--- src/rtl/eq_i2s_pkg.sv ---
// Shared constants and sample type for the I2S transmitter.
// Slot numbering covers one stereo frame, left channel first.
package eq_i2s_pkg;

    localparam int DATA_W_DEF     = 24;
    localparam int SLOTS          = 2 * DATA_W_DEF;
    localparam int WS_RIGHT_FIRST = DATA_W_DEF - 1;
    localparam int WS_LEFT_FIRST  = SLOTS - 1;

    typedef struct packed {
        logic [DATA_W_DEF-1:0] lft;
        logic [DATA_W_DEF-1:0] rght;
    } stereo_smpl_t;

endpackage

--- src/rtl/i2s_xmtr_if.sv ---
// Stereo sample handshake into the transmitter's holding register.
interface i2s_xmtr_if
    import eq_i2s_pkg::*;
#(
    parameter int DATA_W = DATA_W_DEF
);

    logic [DATA_W-1:0] lft_in;
    logic [DATA_W-1:0] rght_in;
    logic              smpl_vld;
    logic              smpl_rdy;

    modport master (output lft_in, output rght_in, output smpl_vld, input smpl_rdy);
    modport slave  (input lft_in, input rght_in, input smpl_vld, output smpl_rdy);

endinterface

--- src/rtl/i2s_clk_gen.sv ---
// Bit-clock divider and slot sequencer; all ws changes land on sclk falling edges.
// o_fall is high in the cycle before the clk edge on which sclk falls.
module i2s_clk_gen
    import eq_i2s_pkg::*;
#(
    parameter int  SCLK_DIV = 32,
    parameter int  DATA_W   = DATA_W_DEF,
    localparam int SW       = $clog2(2 * DATA_W)
) (
    input  logic          clk,
    input  logic          rst_n,
    input  logic          i_en,
    output logic          o_sclk,
    output logic          o_fall,
    output logic [SW-1:0] o_slot,
    output logic          o_ws
);

    localparam int CW   = $clog2(SCLK_DIV);
    localparam int LAST = 2 * DATA_W - 1;
    localparam int WS_R = DATA_W - 1;

    logic [CW-1:0] r_cnt;
    logic [CW-1:0] w_cnt_nxt;
    logic [SW-1:0] r_slot;
    logic [SW-1:0] w_slot_nxt;
    logic          w_wrap;
    logic          r_sclk;
    logic          r_ws;

    always_comb begin
        w_wrap     = (r_cnt == CW'(SCLK_DIV - 1));
        w_cnt_nxt  = w_wrap ? '0 : r_cnt + CW'(1);
        w_slot_nxt = r_slot;
        if (w_wrap) begin
            w_slot_nxt = (r_slot == SW'(LAST)) ? '0 : r_slot + SW'(1);
        end
    end

    // sclk and ws are computed from next-state values so they stay glitch-free registers
    always_ff @(posedge clk or negedge rst_n) begin
        if (!rst_n) begin
            r_cnt  <= '0;
            r_slot <= SW'(LAST);
            r_sclk <= 1'b0;
            r_ws   <= 1'b0;
        end else if (!i_en) begin
            r_cnt  <= '0;
            r_slot <= SW'(LAST);
            r_sclk <= 1'b0;
            r_ws   <= 1'b0;
        end else begin
            r_cnt  <= w_cnt_nxt;
            r_slot <= w_slot_nxt;
            r_sclk <= (w_cnt_nxt >= CW'(SCLK_DIV / 2));
            r_ws   <= (w_slot_nxt >= SW'(WS_R)) && (w_slot_nxt != SW'(LAST));
        end
    end

    assign o_sclk = r_sclk;
    assign o_fall = i_en && w_wrap;
    assign o_slot = r_slot;
    assign o_ws   = r_ws;

endmodule

--- src/rtl/i2s_xmtr.sv ---
// I2S transmitter: one-deep sample holding register, 48-bit frame shifter,
// and repeat-last-frame underrun handling.
module i2s_xmtr
    import eq_i2s_pkg::*;
#(
    parameter int DATA_W   = DATA_W_DEF,
    parameter int SCLK_DIV = 32
) (
    input  logic            clk,
    input  logic            rst_n,
    input  logic            en,
    i2s_xmtr_if.slave       smpl,
    output logic            I2S_sclk,
    output logic            I2S_ws,
    output logic            I2S_data,
    output logic            underrun
);

    localparam int FW   = 2 * DATA_W;
    localparam int SW   = $clog2(FW);
    localparam int LAST = FW - 1;

    logic          w_fall;
    logic          w_load;
    logic          w_acc;
    logic [SW-1:0] w_slot;
    logic [FW-1:0] r_hold;
    logic [FW-1:0] r_last;
    logic [FW-1:0] r_shift;
    logic          r_full;
    logic          r_underrun;

    i2s_clk_gen #(
        .SCLK_DIV (SCLK_DIV),
        .DATA_W   (DATA_W)
    ) u_clk_gen (
        .clk    (clk),
        .rst_n  (rst_n),
        .i_en   (en),
        .o_sclk (I2S_sclk),
        .o_fall (w_fall),
        .o_slot (w_slot),
        .o_ws   (I2S_ws)
    );

    assign w_load        = w_fall && (w_slot == SW'(LAST));
    assign w_acc         = smpl.smpl_vld && !r_full;
    assign smpl.smpl_rdy = !r_full;
    assign I2S_data      = r_shift[FW-1];
    assign underrun      = r_underrun;

    // A sample arriving on the load edge lands in holding only; that frame repeats
    always_ff @(posedge clk or negedge rst_n) begin
        if (!rst_n) begin
            r_full <= 1'b0;
            r_hold <= '0;
        end else if (w_load && r_full) begin
            r_full <= 1'b0;
        end else if (w_acc) begin
            r_full <= 1'b1;
            r_hold <= {smpl.lft_in, smpl.rght_in};
        end
    end

    always_ff @(posedge clk or negedge rst_n) begin
        if (!rst_n) begin
            r_shift    <= '0;
            r_last     <= '0;
            r_underrun <= 1'b0;
        end else if (!en) begin
            r_shift    <= '0;
            r_last     <= '0;
            r_underrun <= 1'b0;
        end else begin
            r_underrun <= w_load && !r_full;
            if (w_load) begin
                if (r_full) begin
                    r_shift <= r_hold;
                    r_last  <= r_hold;
                end else begin
                    r_shift <= r_last;
                end
            end else if (w_fall) begin
                r_shift <= {r_shift[FW-2:0], 1'b0};
            end
        end
    end

endmodule

--- src/flat_wrapper.sv ---
// flat-port wrapper written by rule: the top's interface ports become plain ports
module i2s_xmtr_flat import eq_i2s_pkg::*;
#(
    parameter int DATA_W   = DATA_W_DEF,
    parameter int SCLK_DIV = 32
)
  (clk, rst_n, en, I2S_sclk, I2S_ws, I2S_data, underrun, smpl_lft_in, smpl_rght_in, smpl_smpl_vld, smpl_smpl_rdy);
  i2s_xmtr_if #(.DATA_W(DATA_W)) smpl_i ();
  input  logic clk;
  input  logic rst_n;
  input  logic en;
  output logic I2S_sclk;
  output logic I2S_ws;
  output logic I2S_data;
  output logic underrun;
  input wire logic [$bits(smpl_i.lft_in)-1:0] smpl_lft_in;
  input wire logic [$bits(smpl_i.rght_in)-1:0] smpl_rght_in;
  input wire logic [$bits(smpl_i.smpl_vld)-1:0] smpl_smpl_vld;
  output wire logic [$bits(smpl_i.smpl_rdy)-1:0] smpl_smpl_rdy;
  assign smpl_i.lft_in = smpl_lft_in;
  assign smpl_i.rght_in = smpl_rght_in;
  assign smpl_i.smpl_vld = smpl_smpl_vld;
  assign smpl_smpl_rdy = smpl_i.smpl_rdy;
  i2s_xmtr #(.DATA_W(DATA_W), .SCLK_DIV(SCLK_DIV)) u_core (.clk(clk), .rst_n(rst_n), .en(en), .smpl(smpl_i), .I2S_sclk(I2S_sclk), .I2S_ws(I2S_ws), .I2S_data(I2S_data), .underrun(underrun));
endmodule
--- config.mk ---
export PLATFORM = ihp-sg13g2
export DESIGN_NAME = i2s_xmtr_flat
export DESIGN_NICKNAME = d
export VERILOG_FILES = /design/src/rtl/eq_i2s_pkg.sv /design/src/rtl/i2s_xmtr_if.sv /design/src/rtl/i2s_clk_gen.sv /design/src/rtl/i2s_xmtr.sv /design/src/flat_wrapper.sv
export SDC_FILE = /design/constraint.sdc
export NUM_CORES = 1
export LEC_CHECK = 0
export ABC_CLOCK_PERIOD_IN_PS = 1450
export BUFFER_PORTS_ARGS = -buffer_cell sg13g2_buf_4
export CAP_MARGIN = 25
export CORE_ASPECT_RATIO = 1.25
export CORE_MARGIN = 20
export CORE_UTILIZATION = 25
export CTS_BUF_LIST = sg13g2_buf_8
export DETAILED_ROUTE_END_ITERATION = 8
export PLACE_DENSITY = 0.38
export SLEW_MARGIN = 20
export SYNTH_ARGS = -nofsm -noshare
export SYNTH_HDL_FRONTEND = slang
export SYNTH_SLANG_ARGS = --single-unit
--- constraint.sdc ---
create_clock -name clk -period 1.45 [get_ports clk]
set_clock_uncertainty 0.1 [all_clocks]
set_input_delay 0.0725 -clock clk [delete_from_list [all_inputs] [get_ports clk]]
set_output_delay 0.0725 -clock clk [all_outputs]
set_load 0.02 [all_outputs]
Yosys cells after proc, flatten, opt, wreduce, memory -nomap -nowiden
Cells that the tools add are included.
{"block": "word_totals", "in_bits": 52, "romBits": 0, "latchBits": 0, "elab_cells": 44, "output_inout_bits": 5, "mem_bits_rw": 0, "mem_count": 0, "ff_bits": 159}
{"block": "classes", "n_div": 0, "reduce_logical": 9, "shifts": 0, "n_mux": 16, "bitwise_logic": 1, "n_eq_ne": 5, "add_sub_neg": 2, "magnitude_cmp": 2, "multipliers": 0}
{"operator": "2-to-1 mux 48 bit", "n": 6}
{"operator": "2-to-1 mux 6 bit", "n": 3}
{"operator": "2-to-1 mux 5 bit", "n": 2}
{"operator": "adder 6 x 1 -> 6 bit (second input constant)", "n": 1}
{"operator": "== test 6 bit (second input constant)", "n": 1}
{"operator": "greater-or-equal comparator 6 x 5 -> 1 bit (second input constant)", "n": 1}
{"operator": "logical AND 1 bit", "n": 6}
{"operator": "inequality test 6 bit (second input constant)", "n": 1}
{"operator": "adder 5 x 1 -> 5 bit (second input constant)", "n": 1}
{"operator": "== test 5 bit (second input constant)", "n": 1}
{"operator": "greater-or-equal comparator 5 bit (second input constant)", "n": 1}
{"operator": "2-to-1 mux 1 bit", "n": 5}
{"operator": "inequality test 3 x 1 -> 1 bit (second input constant)", "n": 1}
{"operator": "inequality test 2 x 1 -> 1 bit (second input constant)", "n": 1}
{"operator": "AND reduction 2 bit", "n": 1}
{"operator": "nonzero test 2 bit", "n": 1}
{"operator": "logical NOT 1 bit", "n": 1}
{"operator": "NOT 1 bit", "n": 1}

Depth between registers and ports, before layout
Gate-level depths: netlist of the first run.
{"block": "depth", "ltp_word": 6, "depth_mapped": 9, "mapped_depth_nobuf": 4}

Modules after synthesis
From an unflattened synthesis of the first run, not the netlist that was laid out.
{"block": "unflattened", "cells_unflattened": 658, "hier_area_um2": 13885.6}
{"mod": "i2s_xmtr", "seq_area_each_um2": 7152.4, "area_per_inst_um2": 12797.0, "cells_each": 593, "n_inst": 1}
{"mod": "i2s_clk_gen", "seq_area_each_um2": 587.9, "area_per_inst_um2": 1088.6, "cells_each": 65, "n_inst": 1}

Worst setup path before layout of the first run
No wires, ideal clock.
{"block": "synth_timing", "kind": "register to register", "startpoint": "register u_core.u_clk_gen.r_cnt[4]", "endpoint": "register u_core.r_shift[27]", "n_path_buf": 3, "path_slack_ns": 0.192, "arrival_time_ns": 1.038, "setup_time_ns": 0.120, "path_stages_with_launch": 8, "period_less_slack_ns": 1.258, "t_required_ns": 1.230, "path_cell_list": "dfrbpq_1 -> buf_1 -> inv_1 -> nor3_1 -> buf_2 -> buf_1 -> nand4_1 -> nand3_1"}
{"block": "synth_via", "elab_chain_len": 5, "elab_cells_between_ends": 6, "classes_between": "eq/ne (2); mux (2); reduce/logical (2)"}
{"item": "from (decl)", "line_no": "i2s_clk_gen.sv:23", "source": "logic [CW-1:0] r_cnt;"}
{"item": "from (signal assigned)", "line_no": "i2s_clk_gen.sv:53", "source": "r_cnt <= w_cnt_nxt;"}
{"item": "== test 5 bit *", "line_no": "i2s_clk_gen.sv:32", "source": "w_wrap = (r_cnt == CW'(SCLK_DIV - 1));"}
{"item": "logical AND 1 bit *", "line_no": "i2s_clk_gen.sv:61", "source": "assign o_fall = i_en && w_wrap;"}
{"item": "logical AND 1 bit", "line_no": "i2s_xmtr.sv:46", "source": "assign w_load = w_fall && (w_slot == SW'(LAST));"}
{"item": "2-to-1 mux 48 bit", "line_no": "i2s_xmtr.sv:76", "source": "if (w_load) begin"}
{"item": "2-to-1 mux 48 bit", "line_no": "i2s_xmtr.sv:70", "source": "end else if (!en) begin"}
{"item": "to (signal assigned)", "line_no": "i2s_xmtr.sv:78", "source": "r_shift <= r_hold;"}
{"item": "to (signal assigned)", "line_no": "i2s_xmtr.sv:81", "source": "r_shift <= r_last;"}
{"item": "to (signal assigned)", "line_no": "i2s_xmtr.sv:84", "source": "r_shift <= {r_shift[FW-2:0], 1'b0};"}
{"item": "to (decl)", "line_no": "i2s_xmtr.sv:29", "source": "logic [FW-1:0] r_shift;"}
Every way passes the cells marked *; elsewhere a longest branch is shown, timed or not.
A chain may end at the register's enable or synchronous reset.

Worst setup path in the final report of the first run
{"block": "layout_timing", "startpoint": "register u_core.u_clk_gen.r_cnt[2]", "endpoint": "register u_core.r_last[7]"}
{"block": "layout_via", "elab_chain_len": 4}
{"item": "== test 5 bit", "line_no": "i2s_clk_gen.sv:32"}
{"item": "logical AND 1 bit", "line_no": "i2s_clk_gen.sv:61"}
{"item": "logical AND 1 bit", "line_no": "i2s_xmtr.sv:46"}
{"item": "inequality test 2 x 1 -> 1 bit (no source line)"}
{"item": "to (signal assigned)", "line_no": "i2s_xmtr.sv:79", "source": "r_last <= r_hold;"}
{"item": "to (decl)", "line_no": "i2s_xmtr.sv:28", "source": "logic [FW-1:0] r_last;"}
Every way passes these cells.

==> results of run 1 <==
## cells in the final DEF, fill, tap and decap left out, types with 48 or more instances in the layout
| cell type | n |
|---|---|
| and2_1 | 51 |
| and4_1 | 48 |
| buf_1 | 103 |
| buf_4 | 72 |
| buf_8 | 58 |
| dfrbpq_1 | 157 |
| dlygate4sd3_1 | 50 |
| mux2_1 | 120 |
| nand2_1 | 51 |
| nand3_1 | 51 |
| nand4_1 | 49 |
| nor3_1 | 52 |
| o21ai_1 | 50 |
## what timing repair did
item / CTS / global route
pin swaps: 1 / 3
hold endpoints to repair: 53 / 0
setup endpoints to repair: 15 / 56
setup buffers: 2 / 1
resized for setup: 0 / 10
hold buffers: 50 / 0
## per-stage QoR
step / setup TNS, ps / hold slack [ps]
2_1_floorplan: 0 / 69.5
3_3_place_gp: 0 / 167
3_5_place_dp: -71.2 / 167
4_1_cts: 0 / 16.1
5_1_grt: -6.28 / 34.2
6_report: 0 / 63.9
## layer usage
layer   wire length [um]  global-route usage [%]  share of wire (%)  vias to the layer above
Metal2             17500                    13.5                 55                     3121
Metal3             13700                    8.48                 43                      115
Metal1                 -                       -                  -                     3425
Metal4               514                       0                1.6                        4
Metal5                19                       0              0.060                        -
## layout make-up
cell class              count  area share (%)
flip-flops and latches    158            42.4
multi-input cells         531            34.0
repair buffers            268            17.1
clock buffers              49            6.33
inverters                   4           0.119
clock inverters             2          0.0596
## power by group through the flow
stage	Combinational (mW)	Clock (mW)	Sequential, mW
6_report	1.19	3.84	6.81
2_1_floorplan	0.756	0	6.76
5_1_grt	1.31	4.13	6.87
4_1_cts	1.21	3.92	6.83
3_5_place_dp	1.12	0	6.88
3_3_place_gp	1.12	0	6.87
## how the worst max path moves through the flow
stage / startpoint / to / cells after the start
after floorplan: u_core.u_clk_gen.r_cnt[4] / u_core.r_shift[27] / 7
after global placement: u_core.u_clk_gen.o_slot[2] / u_core.r_shift[40] / 7
after detailed placement: u_core.u_clk_gen.r_cnt[2] / u_core.r_shift[1] / 6
after CTS: u_core.u_clk_gen.r_cnt[0] / u_core.r_shift[9] / 8
after global routing: u_core.u_clk_gen.r_cnt[2] / u_core.r_shift[46] / 6
final: u_core.u_clk_gen.r_cnt[2] / u_core.r_last[7] / 8
## state kept, by name (all words and copies together) (netlist names)
signal                   count
u_core.r_full                1
u_core.r_hold               48
u_core.r_last               48
u_core.r_shift              48
u_core.u_clk_gen.o_slot      6
u_core.u_clk_gen.o_ws        1
u_core.u_clk_gen.r_cnt       5
u_core.underrun              1
## cells by family after synthesis
group                     after synthesis  share of synthesized area [%]
xor gates and xnor gates                6                          0.594
and+or+nand+nor                       323                           21.7
DFF                                   158                           52.8
buffers and inverters                  93                           4.89
muxes                                 120                           14.9
AOI/OAI and AO/OA                      82                           5.14
## worst max-delay path, cell delays in order, from the launching register on
cell and delay (ps):
dfrbpq_1 210, and4_2 230, nand3_1 90, buf_4 100
buf_8 80, buf_4 90, buf_2 120, nor3_1 150
nor3_1 60
==> flow_summary.json, run 1 <==
{
  "status": "complete, but fails checks",
  "failed_checks": "fanout limit",
  "h-tree-depth": 5,
  "worst_slack_ps": 82.3,
  "cts_tree": "done",
  "hp-class": "primary input to register",
  "final_util_pct": 32.0,
  "ys_top_cells_by_area": "dfrbpq_1 53%, mux2_1 15%, and4_1 4.9%",
  "taps": 0,
  "viasPerCell": 6.59,
  "syn_area_per_cell_um2": 18.7,
  "gp_congestion": 0.477,
  "hold_path_end": "u_core.r_hold[47]",
  "clkPwrFrac_pct": 32.4,
  "drc": 0,
  "leakagePower_nw": 2540,
  "ant_nets": 0,
  "wire_per_inst_um": 31.4,
  "grt_max_degree": 17,
  "drtIter0Drc": 215,
  "grt_usage_pct": 5.37,
  "netlist_area_mm2": 0.0147,
  "die_h_um": 311,
  "drv_fanout": 1,
  "arrival_ps": 1450,
  "boundaryPins": 57,
  "regArea_mm2": 0.00774,
  "cts_max_path_buffers": 3,
  "place_area_mm2": 0.0162,
  "hold_path_depth": 4,
  "fillCellCount": 3755,
  "fin_nets": 1064,
  "dpl.hpwl_um": 23700,
  "cts.sinks": 158,
  "hold_violations": 0,
  "ys_ff_latch": 158,
  "grt_overflow_total": 0,
  "grt_pass1_wl_um": 50100,
  "ys_seq_area_share_pct": 52.8,
  "syn_inst": 782,
  "first_pass_iters": 4,
  "yosysWarnings": 1,
  "setup.worst_path.end_class": "register",
  "irDropWorstVdd_mv": 41.0,
  "drt-total-wl_um": 31800,
  "seq_power_share_pct": 57.5,
  "layout.cells.non_filler": 1012,
  "cts_root_buffer": "buf_8",
  "p_int_mw": 9.79,
  "r2r_start": "u_core.u_clk_gen.r_cnt[2]",
  "syn_nets": 834,
  "path_class": "register to register",
  "yosysTopAreaCell": "dfrbpq_1",
  "fp.dieW_um": 257,
  "switching_share_pct": 17.3,
  "r2r_slack_ps": 80,
  "max_slew_margin_pct": 89.7,
  "netlist_top_cells_count": "158 x dfrbpq_1, 120 x mux2_1, 68 x buf_1",
  "fin_crit_sh_pct": 94.3,
  "place_ws_ps": -14.3,
  "reg2reg_to": "u_core.r_last[7]",
  "fin_total_pwr_mw": 11.8,
  "max_cap_violations": 0,
  "grt_antenna_before_repair": 0,
  "p_sw_mw": 2.04,
  "core_mm2": 0.0572,
  "multiInputGateArea_mm2": 0.00621,
  "place.port_buffers": 56,
  "slew_viol_final": 0,
  "layout-drive-gt1-share_pct": 16.6,
  "clk_latency_ps": 310,
  "antenna-diode-count": 0,
  "p_per_area_mw_per_mm2": 648,
  "fin_area_mm2": 0.0183,
  "rows": 70,
  "tightest_slew_ps": 259,
  "worstPathRequired_ps": 1530,
  "yosys.area.top_type_share_pct": 52.8,
  "vias": 6665,
  "reg2reg_depth": 8,
  "min_period_ps": 1370,
  "clkTransAtPathRegs_ps": 30,
  "area_growth_pct": 24.6,
  "numCtsBuffers": 49,
  "hp-start": "smpl_smpl_vld",
  "comb_power_share_pct": 10.0,
  "max_freq_mhz": 731,
  "crit_path_start_kind": "register",
  "synthFlopType": "dfrbpq_1",
  "synth_cell_type_count": 25,
  "grt_pass1_vias": 7298,
  "dieArea_mm2": 0.0797,
  "floorplan.initialDensity_pct": 25.7,
  "finalSetupViolCount": 0,
  "dpl.cell_count": 908,
  "crit_fanout": 8,
  "yosysMostFrequentCell": "dfrbpq_1"
}
Power figures use the tool's default switching activity.
==> run 2: changes to the inputs <==
--- a/config.mk
+++ b/config.mk
@@ -9,7 +9,6 @@
 export BUFFER_PORTS_ARGS = -buffer_cell sg13g2_buf_4
 export CAP_MARGIN = 25
 export CORE_ASPECT_RATIO = 1.25
-export CORE_MARGIN = 20
 export CORE_UTILIZATION = 25
 export CTS_BUF_LIST = sg13g2_buf_8
 export DETAILED_ROUTE_END_ITERATION = 8
==> run 2 against run 1 <==
  * The run still ends with fanout limit unresolved
  * First-iteration DRC count up 19%
  * Sequential power about the same
  * Critical path depth decreased by 1
  * Sequential share of layout area is 0.36 points lower
  * Design area increased by 0.87%
  * Combinational power hardly changed
  * Global-route usage is 0.31 points higher
  * Total power down 0.13%
  * Die area shrank 3.5%
  * Count of clock-buffer cells in the layout stayed put
  * Non-clock buffer count up 16
  * Via count decreased by 1.6%
  * Critical endpoint is now u_core.r_shift[26]
  * Largest cell class unchanged
  * Largest power group unchanged
==> flow_summary.json, run 2 (same netlist as run 1, synthesis figures left out) <==
{
  "status": "complete, but fails checks",
  "failed_checks": "fanout limit",
  "finalSetupViolCount": 0,
  "slew_viol_final": 0,
  "top_regs": "u_core.r_hold (48), u_core.r_last (48), u_core.r_shift (48)",
  "worstPathRequired_ps": 1530,
  "cp_slowest_cell": "and4_2",
  "irDropWorstVdd_mv": 23.3,
  "viasPerCell": 6.38,
  "dpl.hpwl_um": 23600,
  "numCtsBuffers": 49,
  "fin_total_pwr_mw": 11.8,
  "layout-drive-gt1-share_pct": 17.3,
  "max_cap_violations": 0,
  "seq_power_share_pct": 57.6,
  "path_class": "register to register",
  "critPathMaxStageDelay_ps": 240,
  "ant_nets": 0,
  "drv_fanout": 1,
  "crit_top_cell": "buf_2",
  "tightest_slew_ps": 264,
  "leakagePower_nw": 2580,
  "drc": 0,
  "taps": 0,
  "grt_pass1_wl_um": 50700,
  "cts_tree": "done",
  "setup.worst_path.end_class": "register",
  "r2r_slack_ps": 80,
  "reg2reg_to": "u_core.r_shift[26]",
  "final_util_pct": 31.8,
  "cts_root_buffer": "buf_8",
  "die_h_um": 306,
  "boundaryPins": 57,
  "final_cell_mix": "156 x dfrbpq_1, 120 x mux2_1, 111 x buf_1",
  "final_common_cell": "dfrbpq_1",
  "clk_latency_ps": 310,
  "p_per_area_mw_per_mm2": 642,
  "drtIter0Drc": 256,
  "crit_path_start_kind": "register",
  "cts_max_path_buffers": 3,
  "comb_power_share_pct": 9.9,
  "p_sw_mw": 2.03,
  "clkPwrFrac_pct": 32.5,
  "place_area_mm2": 0.0164,
  "min_period_ps": 1370,
  "rsz0062_at_grt": "yes",
  "area_growth_pct": 25.7,
  "max_freq_mhz": 733,
  "crit_path_end": "u_core.r_shift[26]",
  "first_pass_iters": 4,
  "arrival_ps": 1450,
  "crit_fanout": 7,
  "r2r_start": "u_core.u_clk_gen.r_cnt[2]",
  "wl_metal3_um": 13700,
  "p_int_mw": 9.79,
  "grt_max_degree": 17,
  "antenna-diode-count": 0,
  "place.port_buffers": 56,
  "vias": 6561,
  "path_cells": "and4_2 > nand3_1 > buf_2 > buf_2 > buf_2 > o21ai_1 > nand3_1",
  "top_layer": "Metal5",
  "cts.sinks": 158,
  "gp_congestion": 0.464,
  "startpoint": "u_core.u_clk_gen.r_cnt[2]",
  "fin_nets": 1080,
  "drt-total-wl_um": 31900,
  "clkTransAtPathRegs_ps": 30,
  "metal2Wirelength_um": 18100,
  "wire_per_inst_um": 31.1,
  "hold_violations": 0,
  "fp.dieW_um": 252,
  "switching_share_pct": 17.2,
  "fin_crit_sh_pct": 94.1,
  "rows": 71,
  "dieArea_mm2": 0.0769,
  "grt_usage_pct": 5.68,
  "core_mm2": 0.0580,
  "grt_pass1_vias": 7382,
  "fillCellCount": 3832,
  "h-tree-depth": 5,
  "fin_area_mm2": 0.0184,
  "reg2reg_depth": 7,
  "hp-class": "primary input to asynchronous set/reset pin",
  "route.metal4.wl_um": 205,
  "max_slew_margin_pct": 89.5,
  "grt_antenna_before_repair": 0,
  "grt_overflow_total": 0,
  "floorplan.initialDensity_pct": 25.3
}
==> run 2: layout make-up <==
cell class | count | area (um^2) | area share [%]
clock inverter | 2 | 10.9 | 0.0591
multi-input combinational | 531 | 6210 | 33.7
clock buffer | 49 | 1160 | 6.27
timing repair buffer | 284 | 3280 | 17.8
inverter | 4 | 21.8 | 0.118
sequential | 158 | 7740 | 42.0
==> run 2: metal layers <==
| layer | global-route usage [%] | up-vias |
|---|---|---|
| Metal1 | - | 3446 |
| Metal2 | 14.1 | 3060 |
| Metal3 | 9.02 | 53 |
| Metal4 | 0 | 2 |
| Metal5 | 0 | - |
==> run 2: worst min path at each step <==
stage,start,endpoint,slack [ps],cells after the start
4_1_cts,rst_n,u_core.r_hold[46],30,2
6_report,rst_n,u_core.r_hold[46],40,2
5_1_grt,rst_n,u_core.r_hold[46],20,2
2_1_floorplan,rst_n,u_core.r_full,70,0
3_5_place_dp,smpl_lft_in[14],u_core.r_hold[38],170,2
3_3_place_gp,smpl_rght_in[9],u_core.r_hold[9],170,2
==> run 2: critical path: cells and delay by family (launching register included) <==
family	cells	cell delay, ps
buffers and inverters	3	370
AND/OR/NAND/NOR	3	440
flip-flops	1	210
AO/OA/AOI/OAI	1	120
==> run 2: stage by stage <==
stage          setup TNS, ps  instances  hold slack, ps  setup slack [ps]
6_report                   0       1028            43.0              84.9
5_1_grt                -54.2       1028            24.5             -17.2
4_1_cts                    0       1026            27.9              6.90
3_5_place_dp           -74.4        924             167             -19.3
3_3_place_gp           -32.7        924             167             -13.0
2_1_floorplan              0        782            69.5               192
==> run 2: timing repair <==
| action | in CTS | in global routing |
|---|---|---|
| hold buffers | 49 | 0 |
| endpoints found under the hold margin | 50 | 0 |
| pin swaps | 1 | 4 |
| endpoints found under the setup margin | 11 | 65 |
| setup buffers | 2 | 2 |
| resized for setup | 3 | 16 |
==> run 2: power by group through the flow <==
stage               Clock [mW]  Sequential (mW)  Combinational (mW)
floorplan                    0             6.76               0.756
global placement             0             6.87                1.11
detailed placement           0             6.87                1.10
CTS                       3.93             6.82                1.19
global route              4.14             6.88                1.30
finish                    3.84             6.81                1.17
==> run 3: changes to the inputs <==
--- a/config.mk
+++ b/config.mk
@@ -10,7 +10,6 @@
 export CAP_MARGIN = 25
 export CORE_ASPECT_RATIO = 1.25
 export CORE_UTILIZATION = 25
-export CTS_BUF_LIST = sg13g2_buf_8
 export DETAILED_ROUTE_END_ITERATION = 8
 export PLACE_DENSITY = 0.38
 export SLEW_MARGIN = 20
==> run 3 against run 2 <==
  * The flow still finishes with violations (fanout limit)
  * Design area up 2.2%
  * Routed wire length about the same
  * First-iteration DRC count up 2.7%
  * Flip-flop and latch count unchanged
  * Non-clock buffer count up 3
  * Sequential share of layout area shrank 0.91 points
  * Via count about the same
  * Combinational power is essentially flat
  * Global-route usage barely moved
  * Total power grew 8.1%
  * Register-to-register slack about the same
  * Worst setup slack gained 8.0 ps
  * Critical endpoint is now u_core.r_shift[29]
  * Largest cell class unchanged
  * Highest routed layer unchanged
==> flow_summary.json, run 3 (same netlist as run 1, synthesis figures left out) <==
{
  "gp_congestion": 0.464,
  "place.port_buffers": 56,
  "floorplan.initialDensity_pct": 25.3,
  "first_pass_iters": 4,
  "grt_max_degree": 17,
  "tightest_slew_ps": 258,
  "crit_fanout": 8,
  "layout-drive-gt1-share_pct": 17.3,
  "numCtsBuffers": 49,
  "crit_path_start_kind": "register",
  "path_class": "register to register",
  "grt_antenna_before_repair": 0,
  "boundaryPins": 57,
  "final_common_cell": "dfrbpq_1",
  "taps": 0,
  "grt_overflow_total": 0,
  "viasPerCell": 6.36,
  "grt_pass1_vias": 7394,
  "core_mm2": 0.0580,
  "fillCellCount": 3810,
  "cts_max_path_buffers": 3,
  "grt_pass1_wl_um": 50900,
  "rows": 71,
  "slew_viol_final": 0,
  "fin_total_pwr_mw": 12.8,
  "cts_tree": "done",
  "top_regs": "u_core.r_hold (48), u_core.r_last (48), u_core.r_shift (48)",
  "p_per_area_mw_per_mm2": 679,
  "ant_nets": 0,
  "drc": 0,
  "clk_latency_ps": 380,
  "status": "complete, but fails checks",
  "layout.cells.non_filler": 1031,
  "antenna-diode-count": 0,
  "vias": 6558,
  "hold_violations": 0,
  "clkTransAtPathRegs_ps": 30,
  "failed_checks": "fanout limit",
  "finalSetupViolCount": 0,
  "fin_crit_sh_pct": 93.6,
  "max_cap_violations": 0,
  "leakagePower_nw": 2570,
  "dieArea_mm2": 0.0769,
  "r2r_start": "u_core.u_clk_gen.r_cnt[1]",
  "cts_root_buffer": "buf_8",
  "max_freq_mhz": 737,
  "reg2reg_depth": 7,
  "setup.worst_path.end_class": "register",
  "dpl.hpwl_um": 23600,
  "rsz0062_at_grt": "yes",
  "grt_usage_pct": 5.69,
  "irDropWorstVdd_mv": 15.6,
  "fp.dieW_um": 252,
  "r2r_slack_ps": 90,
  "arrival_ps": 1510,
  "reg2reg_to": "u_core.r_shift[29]",
  "startpoint": "u_core.u_clk_gen.r_cnt[1]",
  "finalSetupTns_ps": 0,
  "worstPathRequired_ps": 1610,
  "fin_nets": 1083,
  "final_cell_mix": "156 x dfrbpq_1, 120 x mux2_1, 113 x buf_1",
  "h-tree-depth": 5,
  "drt-total-wl_um": 32000,
  "die_h_um": 306,
  "fin_area_mm2": 0.0188,
  "cts.sinks": 158,
  "area_growth_pct": 28.5,
  "max_slew_margin_pct": 89.7,
  "crit_path_end": "u_core.r_shift[29]",
  "hp-class": "primary input to register",
  "wire_per_inst_um": 31.0,
  "hold-worst-slack_ps": 86.1,
  "min_period_ps": 1360,
  "drtIter0Drc": 263,
  "drv_fanout": 1,
  "dpl.cell_count": 924,
  "place_area_mm2": 0.0164
}
[run 3: cell count changes in the layout (fill, tap and decap cells not counted)]
| cell | previous run | this run |
|---|---|---|
| buf_1 | 111 | 113 |
| buf_16 | 0 | 16 |
| buf_2 | 39 | 35 |
| buf_4 | 75 | 78 |
| buf_8 | 59 | 43 |
| dlygate4sd3_1 | 49 | 51 |
| nor2_1 | 12 | 11 |
| nor2_2 | 0 | 1 |
[run 3: layout make-up]
type	instances	area, um^2	share of cell area [%]
sequential	158	7740	41.1
multi-input combinational	531	6220	33.0
timing repair buffer	287	3340	17.7
clock buffer	49	1500	7.99
inverter	4	21.8	0.116
clock inverter	2	10.9	0.0578
[run 3: what timing repair did]
action / 4_1_cts / 5_1_grt
setup buffers: 2 / 3
resized for setup: 3 / 19
hold endpoints to repair: 67 / 0
endpoints found under the setup margin: 14 / 70
pin swaps: 1 / 4
hold buffers: 51 / 0
[run 3: metal layers]
layer	vias up	wire [um]	track usage (%)
Metal3	52	13700	9.03
Metal1	3454	-	-
Metal2	3050	17900	14.2
Metal5	-	7	0
Metal4	2	313	0.0111
[run 3: worst min path at each step]
| stage | cells past startpoint | slack (ps) | to | from |
|---|---|---|---|---|
| detailed placement | 2 | 170 | u_core.r_hold[38] | smpl_lft_in[14] |
| CTS | 5 | 80 | u_core.r_full | smpl_smpl_vld |
| global route | 5 | 90 | u_core.r_full | smpl_smpl_vld |
| global placement | 2 | 170 | u_core.r_hold[9] | smpl_rght_in[9] |
| finish | 5 | 90 | u_core.r_full | smpl_smpl_vld |
| floorplan | 0 | 70 | u_core.r_full | rst_n |
[run 3: worst max-delay path, cell delays in order (launching register included)]
cell,delay [ps]
dfrbpq_1,220
nand4_1,190
buf_1,130
nor3_2,90
buf_4,140
buf_2,130
nand4_1,180
nand3_1,60
[run 3: where the power goes]
| group | switching, mW | internal (mW) |
|---|---|---|
| Sequential | 0.230 | 6.58 |
| Clock | 1.50 | 3.28 |
| Combinational | 0.437 | 0.756 |
[run 3: per-stage QoR]
stage               setup WS (ps)  util, %
finish                       92.9     32.5
global route                -15.9     32.5
global placement            -13.0     28.3
floorplan                     192        -
detailed placement          -19.3     28.3
CTS                          3.16     32.3
